<file path="config.mk">
export PLATFORM = ihp-sg13g2
export DESIGN_NAME = clk_div_sched
export DESIGN_NICKNAME = d
export VERILOG_FILES = /design/src/rtl/clk_sched_pkg.sv /design/src/rtl/div_counter.sv /design/src/rtl/clk_div_sched.sv
export SDC_FILE = /design/constraint.sdc
export NUM_CORES = 1
export LEC_CHECK = 0
export ABC_CLOCK_PERIOD_IN_PS = 1300
export BUFFER_PORTS_ARGS = -buffer_cell sg13g2_buf_2
export CORE_AREA = 25 25 88 91
export DETAILED_ROUTE_END_ITERATION = 12
export DIE_AREA = 0 0 113 116
export PLACE_DENSITY = 0.73
export SLEW_MARGIN = 10
export SYNTH_ARGS = -nofsm -noshare
export SYNTH_HDL_FRONTEND = slang
export SYNTH_SLANG_ARGS = --single-unit
</file>
<file path="constraint.sdc">
create_clock -name CLK -period 1.3 [get_ports CLK]
set_clock_uncertainty 0.1 [all_clocks]
set_input_delay 0.195 -clock CLK [delete_from_list [all_inputs] [get_ports CLK]]
set_output_delay 0.195 -clock CLK [all_outputs]
set_load 0.005 [all_outputs]
</file>
<file path="src/rtl/clk_sched_pkg.sv">
// rtl/clk_sched_pkg.sv - shared types and constants for the PHY clock divider scheduler
package clk_sched_pkg;

  localparam int CNT_W_DEF = 4;
  localparam int RATIO_MIN = 2;

  typedef enum logic [1:0] {
    LOCK   = 2'd0,
    RUN    = 2'd1,
    DRAIN  = 2'd2,
    SWITCH = 2'd3
  } state_e;

endpackage

</file>
<file path="src/rtl/div_counter.sv">
// rtl/div_counter.sv - period counter producing the slow-domain strobe and divided clock
module div_counter
  import clk_sched_pkg::*;
#(
  parameter int CNT_W = CNT_W_DEF
) (
  input  logic             clk_i,
  input  logic             rst_i,
  input  logic             hold_i,
  input  logic             load_i,
  input  logic [CNT_W-1:0] ratio_i,
  output logic             terminal_o,
  output logic             en_slow_o,
  output logic             clk_slow_o
);

  logic [CNT_W-1:0] cnt_q, cnt_d;
  logic             en_q, en_d;
  logic             clk_q, clk_d;

  always_comb begin
    terminal_o = !hold_i && !load_i && (cnt_q == ratio_i);
    cnt_d      = cnt_q;
    en_d       = 1'b0;
    clk_d      = clk_q;
    // A load restarts the period without a strobe; clk_slow keeps its phase.
    if (load_i) begin
      cnt_d = CNT_W'(1);
    end else if (!hold_i) begin
      if (terminal_o) begin
        cnt_d = CNT_W'(1);
        en_d  = 1'b1;
        clk_d = ~clk_q;
      end else begin
        cnt_d = cnt_q + 1'b1;
      end
    end
  end

  always_ff @(posedge clk_i or posedge rst_i) begin
    if (rst_i) begin
      cnt_q <= CNT_W'(1);
      en_q  <= 1'b0;
      clk_q <= 1'b0;
    end else begin
      cnt_q <= cnt_d;
      en_q  <= en_d;
      clk_q <= clk_d;
    end
  end

  assign en_slow_o  = en_q;
  assign clk_slow_o = clk_q;

endmodule

</file>
<file path="src/rtl/clk_div_sched.sv">
// rtl/clk_div_sched.sv - lock sequencing and boundary-aligned ratio changes for the PHY clock divider
module clk_div_sched
  import clk_sched_pkg::*;
#(
  parameter int CNT_W    = CNT_W_DEF,
  parameter int DEF_DIV  = 5,
  parameter int LOCK_CYC = 8
) (
  input  logic             CLK,
  input  logic             reset,
  input  logic             hold,
  input  logic             div_req_valid,
  input  logic [CNT_W-1:0] div_req_ratio,
  output logic             div_req_ready,
  output logic             en_slow,
  output logic             clk_slow,
  output logic             locked,
  output logic [CNT_W-1:0] cur_ratio,
  output logic             err_bad_ratio
);

  localparam int LW = (LOCK_CYC > 1) ? $clog2(LOCK_CYC) : 1;

  state_e           state_q, state_d;
  logic [LW-1:0]    lock_cnt_q, lock_cnt_d;
  logic             locked_q, locked_d;
  logic [CNT_W-1:0] ratio_q, ratio_d;
  logic [CNT_W-1:0] pend_q, pend_d;
  logic             err_q, err_d;
  logic             terminal;
  logic             accept;

  div_counter #(.CNT_W(CNT_W)) u_div (
    .clk_i      (CLK),
    .rst_i      (reset),
    .hold_i     (hold),
    .load_i     ((state_q == SWITCH) && !hold),
    .ratio_i    (ratio_q),
    .terminal_o (terminal),
    .en_slow_o  (en_slow),
    .clk_slow_o (clk_slow)
  );

  always_comb begin
    state_d       = state_q;
    lock_cnt_d    = lock_cnt_q;
    locked_d      = locked_q;
    ratio_d       = ratio_q;
    pend_d        = pend_q;
    err_d         = 1'b0;
    div_req_ready = (state_q == RUN) && !hold;
    accept        = div_req_valid && div_req_ready;
    if (!hold) begin
      unique case (state_q)
        LOCK: begin
          if (terminal) begin
            if (lock_cnt_q == LW'(LOCK_CYC - 1)) begin
              state_d    = RUN;
              locked_d   = 1'b1;
              lock_cnt_d = '0;
            end else begin
              lock_cnt_d = lock_cnt_q + 1'b1;
            end
          end
        end
        RUN: begin
          // Re-requesting the active ratio is harmless and must not force a relock.
          if (accept) begin
            if (div_req_ratio < CNT_W'(RATIO_MIN)) begin
              err_d = 1'b1;
            end else if (div_req_ratio != ratio_q) begin
              pend_d   = div_req_ratio;
              locked_d = 1'b0;
              state_d  = DRAIN;
            end
          end
        end
        DRAIN: begin
          if (terminal) state_d = SWITCH;
        end
        SWITCH: begin
          ratio_d    = pend_q;
          lock_cnt_d = '0;
          state_d    = LOCK;
        end
        default: state_d = LOCK;
      endcase
    end
  end

  always_ff @(posedge CLK or posedge reset) begin
    if (reset) begin
      state_q    <= LOCK;
      lock_cnt_q <= '0;
      locked_q   <= 1'b0;
      ratio_q    <= CNT_W'(DEF_DIV);
      pend_q     <= CNT_W'(DEF_DIV);
      err_q      <= 1'b0;
    end else begin
      state_q    <= state_d;
      lock_cnt_q <= lock_cnt_d;
      locked_q   <= locked_d;
      ratio_q    <= ratio_d;
      pend_q     <= pend_d;
      err_q      <= err_d;
    end
  end

  assign locked        = locked_q;
  assign cur_ratio     = ratio_q;
  assign err_bad_ratio = err_q;

endmodule

</file>
Word level (Yosys, flattened, before mapping) --
Cells that the tools add are included.
Cells by class: bitwise logic cells 4, equal/unequal tests 13, reductions and logical operators 16, multiplexer cells 26, order comparisons 1, add/sub/neg operators 2
Operator list (number):
- AND reduction 7 bit | 2
- two-way mux 1 bit | 12
- two-way mux 2 bit | 6
- two-way mux 4 bit | 3
- != test 2 bit, second input constant | 5
- case mux 2 bit (4 select lines) | 1
- two-way mux 3 bit | 2
- case mux 3 bit (2 select lines) | 1
- AND reduction 3 bit | 2
- logical AND 1 bit | 5
- AND reduction 5 bit | 1
- adder 4 x 1 -> 4 bit, second input constant | 1
- == test 2 bit, second input constant | 2
- == test 4 bit | 1
- < comparator 4 x 2 -> 1 bit, second input constant | 1
- != test 2 x 1 -> 1 bit, second input constant | 2
- != test 4 bit | 1
- NOT 1 bit | 4
- nonzero test 2 bit | 2
- adder 3 x 1 -> 3 bit, second input constant | 1
- == test 3 bit, second input constant | 1
- == test 2 x 1 -> 1 bit, second input constant | 1
- zero test 1 bit | 2
- zero test 2 bit | 1
- 2 further kinds | 2
Word-level totals: flip-flop bits (word level) 21, word-level logic and storage cells 71, bits of input ports 8, output and inout bits 9

Longest topological paths before layout --
depth in word-level cells 8, depth in mapped cells 6, gate-level depth less buffers 4

Modules after synthesis --
A second synthesis with hierarchy kept.
Unflattened totals: cell total of the unflattened synthesis 114, area, all modules 1972.2 sq um
By module, submodules not included:
- clk_div_sched | area each 1368.0 sq um, seq. area each 734.8 sq um, cells each 77, times used 1
- div_counter | area each 604.2 sq um, seq. area each 293.9 sq um, cells each 37, times used 1

Worst setup path after synthesis --
No wires, ideal clock.
kind register to register, start point register u_div.cnt_q[0], end point register lock_cnt_q[1], data required time 1.073 ns, clock period less this slack 1.078 ns, setup slack 0.222 ns, path buffers 1, library setup time 0.127 ns, data arrival time 0.851 ns, cell stages (with the launch flop) 6, cell sequence dfrbpq_1 -> xnor2_1 -> nand4_1 -> buf_4 -> o21ai_1 -> nand3_1
Between the ends: cells in the longest elaborated chain, start to end 4
Ends and longest elaborated chain:
- from (decl) | line div_counter.sv:17 | logic [CNT_W-1:0] cnt_q, cnt_d;
- from (signal assigned) | line div_counter.sv:46 | cnt_q <= cnt_d;
- == test 4 bit | line div_counter.sv:22 | terminal_o = !hold_i && !load_i && (cnt_q == ratio_i);
- logical AND 1 bit | line div_counter.sv:22
- != test 2 bit (no source line)
- AND reduction 3 bit (no source line)
- to (signal assigned) | line clk_div_sched.sv:101 | lock_cnt_q <= lock_cnt_d;
- to (decl) | line clk_div_sched.sv:25 | logic [LW-1:0] lock_cnt_q, lock_cnt_d;
Every way passes these cells. A chain may end at the register's enable or synchronous reset.

Worst setup path after layout --
start point register u_div.cnt_q[2], end point register locked_q (netlist: locked)
Between the ends: cells in the longest elaborated chain, start to end 4
Ends and longest elaborated chain:
- == test 4 bit | line div_counter.sv:22
- logical AND 1 bit | line div_counter.sv:22
- != test 2 bit (no source line)
- AND reduction 7 bit (no source line)
- to (signal assigned) | line clk_div_sched.sv:102 | locked_q <= locked_d;
- to (decl) | line clk_div_sched.sv:26 | logic locked_q, locked_d;
Every way passes these cells.

==> flow_metrics.tcl <==
set metrics [dict create \
    outcome "complete, no violations" \
    yosys.cell_count.top_type "dfrbpq_1" \
    grt_pass1_vias 811 \
    wl_um 3206 \
    synth_area_um2 1956 \
    start_util_pct 48.78 \
    synth-seq-cells 21 \
    cts_sinks 21 \
    hold_viol 0 \
    max_freq_ghz 0.8454 \
    core_um2 4010 \
    seq_area_frac_synth_pct 52.60 \
    fp.dieH_um 116 \
    synth_cell_types 25 \
    root_buffer "buf_2" \
    post-route-min-period_ps 1183 \
    synth_nets 117 \
    slew_headroom_pct 92.92 \
    p_leak_nw 124.9 \
    placed_cells 129 \
    combPwrFrac_pct 28.0 \
    yosys.area.top_type "dfrbpq_1" \
    die_area_um2 13110 \
    wl_metal2_um 1626 \
    swShare_pct 26.39 \
    synth.area.top_cells "dfrbpq_1 53%, mux2_1 7.4%, xnor2_1 4.5%, o21ai_1 4.2%, nand2_1 3.7%" \
    io_pins 17 \
    drv_fanout 0 \
    slowest_delay_ps 240 \
    antennaDiodeCount 0 \
    firstDrtPassIters 4 \
    synth.avg_cell_area_um2 17.94 \
    synth_common_cells "21 x dfrbpq_1, 10 x nand2_1, 9 x o21ai_1" \
    slowest_stage "dfrbpq_1" \
    grt_max_degree 9 \
    start_kind "flip-flop" \
    final_nets 146 \
    dp_hpwl_um 2473 \
    crit_required_ps 1290 \
    timing.setup.tns_ps 0 \
    antenna_found_initial 0 \
    htreeDepth 2 \
    rsz0062_at_grt "false" \
    dr_wl_metal4_um 84 \
    yosysWarningCount 1 \
    slew_viol_final 0 \
    fin_cells 139 \
    grt_pass1_wl_um 5119 \
    clock_latency_ps 200 \
    dr_wl_metal3_um 1494 \
    clockBufferDepth 2 \
    synthFlopType "dfrbpq_1" \
    dr_total_vias 842 \
    max-vdd-ir-drop_mv 6.541 \
    cts_tree "done" \
    portBuffers 16 \
    num_rows 17 \
    cts_inserted_buffers 5 \
    viasPerCell 6.058 \
    place_congestion 0.5095 \
    clock_power_share_pct 9.9 \
    arrival_ps 1170 \
    clkTransAtPathRegs_ps 70 \
    synth_top_area_share_pct 52.60 \
    power.density_nw_per_um2 1052 \
    area_growth_pct 12.06 \
    grtUsageTotal_pct 3.632 \
    cap_violations 0 \
    seqPwrFrac_pct 62.1 \
    hp-class "input port to flip-flop" \
    path_cells "xor2_1 > nand4_1 > buf_2 > nor3_1 > a21o_1" \
    dieWidth_um 113 \
    worst_setup_path_end_kind "flip-flop" \
    finalCritPeriodShare_pct 90.99 \
    drt_iter0_drc 70 \
    wire_per_inst_um 23.06 \
    power.internal_mw 1.697 \
    finalSetupViolCount 0 \
    netlist_instances 109 \
    worstPathMaxFanout 8 \
    drcViolationCount 0 \
    num_tap_cells 0 \
    worstSetupPathType "flip-flop to flip-flop" \
    grt_overflow 0 \
    p_sw_mw 0.6084 \
    tightest_slew_ps 177.4 \
    drive_gt1_share_pct 18.71 \
    ant_nets 0 \
]
==> kinds of logic after synthesis <==
| group | count (synthesis) | share of synthesized area, % |
|---|---|---|
| mux | 8 | 7.421 |
| compound gates | 12 | 5.937 |
| simple gates | 46 | 21.71 |
| flops | 21 | 52.60 |
| buf+inv | 12 | 4.917 |
| xor+xnor | 10 | 7.421 |
==> cell type report <==
cell class	count	area, um^2
repair buffers	28	237.7
multi-input cells	76	831.0
inverters	6	32.66
clock inverters	3	16.33
flip-flops and latches	21	1029
fillers	220	1818
clock buffers	5	45.36
==> power groups by stage <==
stage | Sequential, mW | Combinational (mW) | Clock [mW]
2_1_floorplan | 1.38 | 0.509 | 0
3_3_place_gp | 1.45 | 0.615 | 0
3_5_place_dp | 1.45 | 0.627 | 0
4_1_cts | 1.44 | 0.629 | 0.234
5_1_grt | 1.47 | 0.726 | 0.259
6_report | 1.43 | 0.645 | 0.229
==> through the flow <==
| stage | setup slack, ps | utilization [%] | power [mW] | hold WS [ps] | area [um^2] |
|---|---|---|---|---|---|
| 2_1_floorplan | 221.6 | - | 1.891 | 163.5 | 1956 |
| 3_3_place_gp | 132.8 | 52.71 | 2.061 | 166.2 | 2114 |
| 3_5_place_dp | 91.65 | 52.71 | 2.079 | 166.1 | 2114 |
| 4_1_cts | 61.35 | 54.25 | 2.300 | 48.22 | 2175 |
| 5_1_grt | 13.42 | 54.66 | 2.459 | 39.84 | 2192 |
| 6_report | 117.1 | 54.66 | 2.305 | 65.18 | 2192 |
==> critical path: cells and delay by family (launching register included) <==
family / cells / cell delay [ps]
flops: 1 / 240
simple gates: 2 / 330
xor+xnor: 1 / 130
buf+inv: 1 / 170
compound gates: 1 / 100
==> registers in the layout, indices dropped and copies added (netlist names) <==
register          cells
u_div.en_slow_o       1
state_q               2
u_div.cnt_q           4
cur_ratio             4
pend_q                4
u_div.clk_slow_o      1
lock_cnt_q            3
err_bad_ratio         1
locked                1
==> worst paths after layout <==
path	endpoint	start	slack, ps	cells past startpoint
max	locked$_DFFE_PP0P_	u_div.cnt_q[2]$_DFFE_PP0P_	120	5
min	err_bad_ratio$_DFF_PP0_	div_req_valid	70	3
max reg2reg	locked$_DFFE_PP0P_	u_div.cnt_q[2]$_DFFE_PP0P_	120	5
min reg2reg	u_div.clk_slow_o$_DFFE_PP0P_	u_div.clk_slow_o$_DFFE_PP0P_	180	1
max in group asynchronous	lock_cnt_q[2]$_DFFE_PP0P_	reset	660	3
min in group asynchronous	state_q[0]$_DFFE_PP0P_	reset	220	2
==> cell usage in the layout (no fill, tap or decap) <==
cell type | Yosys | final
o21ai_1 | 9 | 9
xnor2_1 | 6 | 6
buf_2 | 3 | 24
and2_1 | 1 | 1
mux2_1 | 8 | 8
buf_1 | 1 | 9
nand4_1 | 5 | 5
nor4_1 | 1 | 1
and3_1 | 1 | 1
or3_1 | 1 | 1
nor2_2 | 1 | 1
a21oi_1 | 1 | 1
nand3_1 | 7 | 7
nor2_1 | 4 | 4
nor2b_1 | 6 | 6
nand2b_1 | 4 | 4
inv_1 | 6 | 9
nand2_1 | 10 | 10
nand3b_1 | 2 | 2
xor2_1 | 4 | 4
nor3_1 | 2 | 2
a21o_1 | 2 | 2
dfrbpq_1 | 21 | 21
or3_2 | 1 | 1
==> what timing repair did <==
action	4_1_cts	5_1_grt
resized for setup	0	1
hold buffers	0	0
endpoints found under the hold margin	0	0
endpoints found under the setup margin	0	4
setup buffers	0	2
==> per-layer routing <==
metal,up-vias,part of all wire (%),track usage (%)
Metal5,-,0,0
Metal4,0,2.6,0
Metal3,16,47,5.767
Metal2,385,51,9.072
Metal1,441,-,-
Note: power is estimated with default switching activity, not from simulation.
